<file path="src/rtl/up_digital_display_pkg.sv">
// Shared types and seven-segment codes for the BCD display counter.
// Segment bit order is a..g in bits 0..6, dp in bit 7.
package up_display_pkg;

  typedef logic [3:0] bcd_t;

  localparam logic [7:0] SEG_0     = 8'h3F;
  localparam logic [7:0] SEG_1     = 8'h06;
  localparam logic [7:0] SEG_2     = 8'h5B;
  localparam logic [7:0] SEG_3     = 8'h4F;
  localparam logic [7:0] SEG_4     = 8'h66;
  localparam logic [7:0] SEG_5     = 8'h6D;
  localparam logic [7:0] SEG_6     = 8'h7D;
  localparam logic [7:0] SEG_7     = 8'h07;
  localparam logic [7:0] SEG_8     = 8'h7F;
  localparam logic [7:0] SEG_9     = 8'h6F;
  localparam logic [7:0] SEG_BLANK = 8'h00;

  function automatic logic [7:0] seg_code(bcd_t d);
    case (d)
      4'd0:    seg_code = SEG_0;
      4'd1:    seg_code = SEG_1;
      4'd2:    seg_code = SEG_2;
      4'd3:    seg_code = SEG_3;
      4'd4:    seg_code = SEG_4;
      4'd5:    seg_code = SEG_5;
      4'd6:    seg_code = SEG_6;
      4'd7:    seg_code = SEG_7;
      4'd8:    seg_code = SEG_8;
      4'd9:    seg_code = SEG_9;
      default: seg_code = SEG_BLANK;
    endcase
  endfunction

endpackage

</file>
<file path="src/rtl/up_digital_display_if.sv">
// Control/display bundle between the step logic and the display counter.
// master drives the controls and reads the display; slave is the counter.
interface up_digital_display_if #(
  parameter int DIGITS = 4,
  parameter int SEL_W  = 3
);
  logic                  Step;
  logic                  Dir;
  logic                  Load;
  logic [4*DIGITS-1:0]   Load_value;
  logic                  Mode;
  logic [SEL_W-1:0]      Choose_light;
  logic                  Blank_lz;
  logic [7:0]            Digital_light;
  logic [DIGITS-1:0]     Digit_en;
  logic [4*DIGITS-1:0]   Count_value;
  logic                  Wrap;

  modport master (
    output Step, Dir, Load, Load_value, Mode, Choose_light, Blank_lz,
    input  Digital_light, Digit_en, Count_value, Wrap
  );

  modport slave (
    input  Step, Dir, Load, Load_value, Mode, Choose_light, Blank_lz,
    output Digital_light, Digit_en, Count_value, Wrap
  );
endinterface

</file>
<file path="src/rtl/up_digital_display_bcd_digit.sv">
// One BCD digit of the counter chain: load, inc/dec, ripple carry/borrow.
// Register updates at the clock edge; cout is combinational from q and cin.
module up_bcd_digit
  import up_display_pkg::*;
(
  input  logic clk,
  input  logic rst_n,
  input  logic load,
  input  bcd_t load_val,
  input  logic step,
  input  logic up,
  input  logic cin,
  output bcd_t q,
  output logic cout
);

  // cin means every lower digit is rolling over, so this one moves too
  assign cout = cin && (up ? (q == 4'd9) : (q == 4'd0));

  always_ff @(posedge clk or negedge rst_n) begin
    if (!rst_n) begin
      q <= 4'd0;
    end else if (load) begin
      q <= (load_val > 4'd9) ? 4'd0 : load_val;
    end else if (step && cin) begin
      if (up) q <= (q == 4'd9) ? 4'd0 : q + 4'd1;
      else    q <= (q == 4'd0) ? 4'd9 : q - 4'd1;
    end
  end

endmodule

</file>
<file path="src/rtl/up_digital_display.sv">
// N-digit BCD up/down counter with registered static/scanned seven-segment output.
// Count_value moves at the step-detect edge; segment/enable outputs lag their sources by one cycle.
module up_digital_display
  import up_display_pkg::*;
#(
  parameter int DIGITS         = 4,
  parameter int SCAN_DIV       = 16,
  parameter int SEG_ACTIVE_LOW = 0,
  parameter int SEL_W          = 3
) (
  input  logic Up_clk,
  input  logic Up_reset,
  up_digital_display_if.slave io
);

  localparam int DIV_W = $clog2(SCAN_DIV);
  localparam logic [7:0]        LIGHT_POL = (SEG_ACTIVE_LOW != 0) ? 8'hFF : 8'h00;
  localparam logic [DIGITS-1:0] EN_POL    = (SEG_ACTIVE_LOW != 0) ? '1 : '0;

  logic                step_d;
  logic                step_ev;
  wire  [DIGITS:0]     carry;
  wire  [3:0]          cnt [DIGITS];
  logic [4*DIGITS-1:0] count_flat;
  logic                wrap_q;
  logic [DIV_W-1:0]    div;
  logic [SEL_W-1:0]    idx;
  logic [SEL_W-1:0]    sel;
  bcd_t                nib;
  int                  msnz;
  logic                blank;
  logic [7:0]          light_nx;
  logic [DIGITS-1:0]   en_nx;
  logic [7:0]          light_q;
  logic [DIGITS-1:0]   en_q;

  assign step_ev  = io.Step && !step_d;
  assign carry[0] = 1'b1;

  for (genvar g = 0; g < DIGITS; g++) begin : g_digit
    up_bcd_digit u_digit (
      .clk      (Up_clk),
      .rst_n    (Up_reset),
      .load     (io.Load),
      .load_val (io.Load_value[4*g +: 4]),
      .step     (step_ev),
      .up       (io.Dir),
      .cin      (carry[g]),
      .q        (cnt[g]),
      .cout     (carry[g+1])
    );
  end

  always_comb begin
    count_flat = '0;
    for (int i = 0; i < DIGITS; i++) count_flat[4*i +: 4] = cnt[i];
  end

  always_ff @(posedge Up_clk or negedge Up_reset) begin
    if (!Up_reset) begin
      step_d <= 1'b0;
      wrap_q <= 1'b0;
      div    <= '0;
      idx    <= '0;
    end else begin
      step_d <= io.Step;
      wrap_q <= !io.Load && step_ev && carry[DIGITS];
      if (div == DIV_W'(SCAN_DIV - 1)) begin
        div <= '0;
        idx <= (idx == SEL_W'(DIGITS - 1)) ? '0 : idx + 1'b1;
      end else begin
        div <= div + 1'b1;
      end
    end
  end

  // Digit mux plus leading-zero detect; an out-of-range static select lights nothing
  always_comb begin
    sel   = io.Mode ? idx : io.Choose_light;
    nib   = 4'd0;
    msnz  = 0;
    en_nx = '0;
    for (int i = 0; i < DIGITS; i++) begin
      if (cnt[i] != 4'd0) msnz = i;
      if (int'(sel) == i) begin
        nib      = cnt[i];
        en_nx[i] = 1'b1;
      end
    end
    blank    = io.Blank_lz && (int'(sel) > msnz);
    light_nx = SEG_BLANK;
    if (int'(sel) < DIGITS) begin
      light_nx    = blank ? SEG_BLANK : seg_code(nib);
      light_nx[7] = io.Mode && (idx == io.Choose_light);
    end
  end

  always_ff @(posedge Up_clk or negedge Up_reset) begin
    if (!Up_reset) begin
      light_q <= SEG_0 ^ LIGHT_POL;
      en_q    <= DIGITS'(1) ^ EN_POL;
    end else begin
      light_q <= light_nx ^ LIGHT_POL;
      en_q    <= en_nx ^ EN_POL;
    end
  end

  assign io.Digital_light = light_q;
  assign io.Digit_en      = en_q;
  assign io.Count_value   = count_flat;
  assign io.Wrap          = wrap_q;

endmodule

</file>
<file path="src/flat_wrapper.sv">
// flat-port wrapper written by rule: the top's interface ports become plain ports
module up_digital_display_flat import up_display_pkg::*;
#(
  parameter int DIGITS         = 4,
  parameter int SCAN_DIV       = 16,
  parameter int SEG_ACTIVE_LOW = 0,
  parameter int SEL_W          = 3
)
  (Up_clk, Up_reset, io_Step, io_Dir, io_Load, io_Load_value, io_Mode, io_Choose_light, io_Blank_lz, io_Digital_light, io_Digit_en, io_Count_value, io_Wrap);
  up_digital_display_if #(.DIGITS(DIGITS), .SEL_W(SEL_W)) io_i ();
  input  logic Up_clk;
  input  logic Up_reset;
  input wire logic [$bits(io_i.Step)-1:0] io_Step;
  input wire logic [$bits(io_i.Dir)-1:0] io_Dir;
  input wire logic [$bits(io_i.Load)-1:0] io_Load;
  input wire logic [$bits(io_i.Load_value)-1:0] io_Load_value;
  input wire logic [$bits(io_i.Mode)-1:0] io_Mode;
  input wire logic [$bits(io_i.Choose_light)-1:0] io_Choose_light;
  input wire logic [$bits(io_i.Blank_lz)-1:0] io_Blank_lz;
  output wire logic [$bits(io_i.Digital_light)-1:0] io_Digital_light;
  output wire logic [$bits(io_i.Digit_en)-1:0] io_Digit_en;
  output wire logic [$bits(io_i.Count_value)-1:0] io_Count_value;
  output wire logic [$bits(io_i.Wrap)-1:0] io_Wrap;
  assign io_i.Step = io_Step;
  assign io_i.Dir = io_Dir;
  assign io_i.Load = io_Load;
  assign io_i.Load_value = io_Load_value;
  assign io_i.Mode = io_Mode;
  assign io_i.Choose_light = io_Choose_light;
  assign io_i.Blank_lz = io_Blank_lz;
  assign io_Digital_light = io_i.Digital_light;
  assign io_Digit_en = io_i.Digit_en;
  assign io_Count_value = io_i.Count_value;
  assign io_Wrap = io_i.Wrap;
  up_digital_display #(.DIGITS(DIGITS), .SCAN_DIV(SCAN_DIV), .SEG_ACTIVE_LOW(SEG_ACTIVE_LOW), .SEL_W(SEL_W)) u_core (.Up_clk(Up_clk), .Up_reset(Up_reset), .io(io_i));
endmodule
</file>
<file path="config.mk">
export PLATFORM = asap7
export DESIGN_NAME = up_digital_display_flat
export DESIGN_NICKNAME = d
export VERILOG_FILES = /design/src/rtl/up_digital_display_pkg.sv /design/src/rtl/up_digital_display_if.sv /design/src/rtl/up_digital_display_bcd_digit.sv /design/src/rtl/up_digital_display.sv /design/src/flat_wrapper.sv
export SDC_FILE = /design/constraint.sdc
export NUM_CORES = 1
export LEC_CHECK = 0
export BUFFER_PORTS_ARGS = -buffer_cell BUFx3_ASAP7_75t_R
export CORE_ASPECT_RATIO = 0.5
export CORE_MARGIN = 2
export CORE_UTILIZATION = 35
export CORNER = TC
export DETAILED_ROUTE_END_ITERATION = 8
export GPL_TIMING_DRIVEN = 0
export HOLD_SLACK_MARGIN = 8.0
export SYNTH_ARGS = -nofsm -noshare
export SYNTH_HDL_FRONTEND = slang
export SYNTH_HIERARCHICAL = 1
export SYNTH_MINIMUM_KEEP_SIZE = 0
export SYNTH_SLANG_ARGS = --single-unit
</file>
<file path="constraint.sdc">
# times in ps, capacitances in fF
create_clock -name Up_clk -period 940 [get_ports Up_clk]
set_clock_uncertainty 5 [all_clocks]
set_input_delay 47 -clock Up_clk [delete_from_list [all_inputs] [get_ports Up_clk]]
set_output_delay 47 -clock Up_clk [all_outputs]
set_load 5 [all_outputs]
</file>
==> metrics.md <==
| Metric | Value |
|---|---|
| Synth unique cells | `38` |
| Power density over the cells | `2780 nW/um^2` |
| Final Cycle Share | `0.428` |
| Post-layout net count | `483` |
| Setup bufs post-CTS | `0` |
| Worst R2R End | `u_core/g_digit[3].u_digit/q[1]` |
| Crit path capture type | `flop` |
| Syn Inst Count | `355` |
| Remaining DRCs | `0` |
| Unrepaired setup endpoints after global routing | `no` |
| Gr usage total | `0.0475` |
| Initial core utilization | `0.362` |
| Hold Path Class | `in2reg` |
| # IOs | `55` |
| Wire length per cell | `1.90 um` |
| GRT overflow | `0` |
| CP required | `988 ps` |
| Critical Path Start | `u_core/g_digit[0].u_digit/q[3]` |
| Top cell type's share of synthesized area | `0.308` |
| Synth warnings | `37` |
| Vias per std cell | `6.93` |
| Cts bufs inserted | `5` |
| Cts hold-fix bufs | `5` |
| Root Driver | `BUFx4` |
| Total Die Area | `243 um^2` |
| Leakage | `44.3 nW` |
| Clock Sinks | `37` |
| Headroom to the max-slew limit | `0.600` |
| Area leader, netlist | `DFFASRHQNx1` |
| Most common cell after layout, fill and taps aside | `BUFx3` |
| WHS | `10.4 ps` |
| TritonCTS clock tree | `built` |
| Critical path fanouts, max | `7` |
| Initial DRC Count | `165` |
| Die Ht | `12.1 um` |
| Diode count | `0` |
| Worst hold path startpoint | `io_Load` |
| VDD IR-drop max | `1.16 mV` |
| Max-Cap Viols | `0` |
| P&R area growth vs syn | `20.8%` |
| Final wirelength | `979 um` |
| Worst Tran Pin Value | `128 ps` |
| Final min period | `402 ps` |
| Synth Cell Area | `45.5 um^2` |
| Crit path arrival time | `450 ps` |
| Final setup violation count | `0` |
| Number of global-route vias before repair | `3094` |
| Top cells by area, synth | `DFFASRHQNx1 (31%), AND3x1 (7.3%), OA211x2 (5.9%), AO21x1 (5.6%), OA21x2 (4.3%)` |
| Worst-case clock buffer depth | `2` |
| Synth Area per Inst | `0.128 um^2` |
| Cell row count | `29` |
| Core footprint | `126 um^2` |
| Max-slew violations | `0` |
| Routed vias | `3574` |
| Sequential area share after synthesis | `0.308` |
| Clk Latency, worst-skew pair | `57 ps` |
| GP Congestion | `0.564` |
| WHS Endpoint | `u_core/io.Wrap` |
| R2r setup slk | `538 ps` |
| Die Wd | `20.1 um` |
| Critical Path Source Type | `flop` |
| # H-tree levels | `2` |
| Setup TNS | `0 ps` |
| DR pass1 iterations | `4` |
| Clock transition at the registers of the reported paths | `24 ps` |
| Port bufs | `53` |
| First-pass GRT wire length | `1550 um` |
| Post-cts sizing count | `0` |
| Most frequent cells in the layout | `BUFx3 (59), TIEHIx1 (39), INVx1 (38), AND3x1 (38), DFFASRHQNx1 (37)` |
| #FFs+latches synth | `37` |
| Fmax | `2.49 GHz` |
| Type of the worst setup path | `reg2reg` |
| Largest net degree at the start of global routing | `38` |
| Post-route ant nets | `0` |
| Launching point of the worst reg2reg path | `u_core/g_digit[0].u_digit/q[3]` |
| Worst r2r path cells | `12` |
| Outcome | `complete, no violations` |
| Dpl hpwl | `746 um` |
| Hold Path Cell Cnt | `3` |
| Share of layout cells above drive strength 1 | `0.410` |
| Final Hold Fails | `0` |
## kinds of logic (layout without fill, tap and decap cells)
| kind of cell | after synthesis | count (layout) | share of synthesized area |
|---|---|---|---|
| xor gates and xnor gates | 18 | 18 | 0.0647 |
| DFF | 37 | 37 | 0.308 |
| other | 5 | 39 | 0.00480 |
| buffers and inverters | 76 | 145 | 0.136 |
| AOI/OAI and AO/OA | 104 | 104 | 0.250 |
| and+or+nand+nor | 115 | 115 | 0.236 |
## worst max-delay path: stages, from the launching register on
cell and delay, ps:
DFFASRHQNx1 83, INVx3 26, AND3x1 28, OA21x2 22, AND3x1 24, OA21x2 24, AND3x1 25, OA21x2 23
AND2x2 28, INVx1 13, OR3x2 34, OA211x2 38, OA21x2 24
## flip-flops by register name, summed over array words and instances, names as in the netlist
signal                    count
u_core/step_d                 1
u_core/io.Wrap                1
u_core/idx                    3
u_core/io.Digital_light       8
u_core/div                    4
u_core/g_digit.u_digit/q     16
u_core/io.Digit_en            4
## synth_stat cells (all sizes together)
library cell  number
AOI22              2
AND4               6
AO221              4
AO21              29
OA211             23
NAND2             14
NOR2               4
OR2                2
XNOR2             14
TIEHI              5
OA21              19
AOI21             10
BUF               22
AND3              38
OR3               24
NOR3               1
OR4               10
AO22               3
OAI21              7
OAI22              1
OR5                1
AND2              14
INV               54
DFFASRHQN         37
XOR2               4
AO32               4
AND5               1
OA31               1
OA33               1
## routing by layer
metal	global-route usage	wire length (um)	up-vias
M7	0	0	-
M6	0	0	0
M5	0.0165	49	0
M4	0.0162	76	47
M3	0.0825	425	192
M2	0.117	427	1938
M1	-	-	1397
## power by group
part | switching, W | internal [W]
logic | 0.0000384 | 0.0000347
registers | 0.00000320 | 0.0000402
clock network | 0.0000152 | 0.0000211
## how the worst max path moves through the flow
stage	to	slack [ps]	cells after the start
after floorplan	u_core/g_digit[3].u_digit/q[1]	548	12
after global placement	u_core/g_digit[3].u_digit/q[1]	523	13
after detailed placement	u_core/g_digit[3].u_digit/q[1]	524	13
after CTS	u_core/g_digit[3].u_digit/q[1]	538	12
after global routing	u_core/g_digit[3].u_digit/q[1]	526	12
final	u_core/g_digit[3].u_digit/q[1]	538	12
## final cells by class
| class | count | area (um^2) |
|---|---|---|
| Buffer | 22 | 3.08 |
| Clock buffer | 8 | 1.06 |
| Fill cell | 669 | 70.6 |
| Inverter | 54 | 3.12 |
| Multi-Input combinational cell | 237 | 25.1 |
| Sequential cell | 37 | 14.0 |
| Tap cell | 58 | 1.69 |
| Tie cell | 39 | 1.71 |
| Timing Repair Buffer | 61 | 5.22 |
## metrics by stage
step | util | setup slack, ps | power, W | instance area (um^2) | instances
global route | 0.438 | 526 | 0.000159 | 55.0 | 516
finish | 0.438 | 538 | 0.000153 | 55.0 | 516
floorplan | - | 548 | 0.000101 | 47.0 | 389
CTS | 0.436 | 538 | 0.000154 | 54.8 | 513
global placement | 0.425 | 523 | 0.000117 | 53.3 | 500
detailed placement | 0.425 | 524 | 0.000117 | 53.3 | 500
Power figures use the tool's default switching activity.
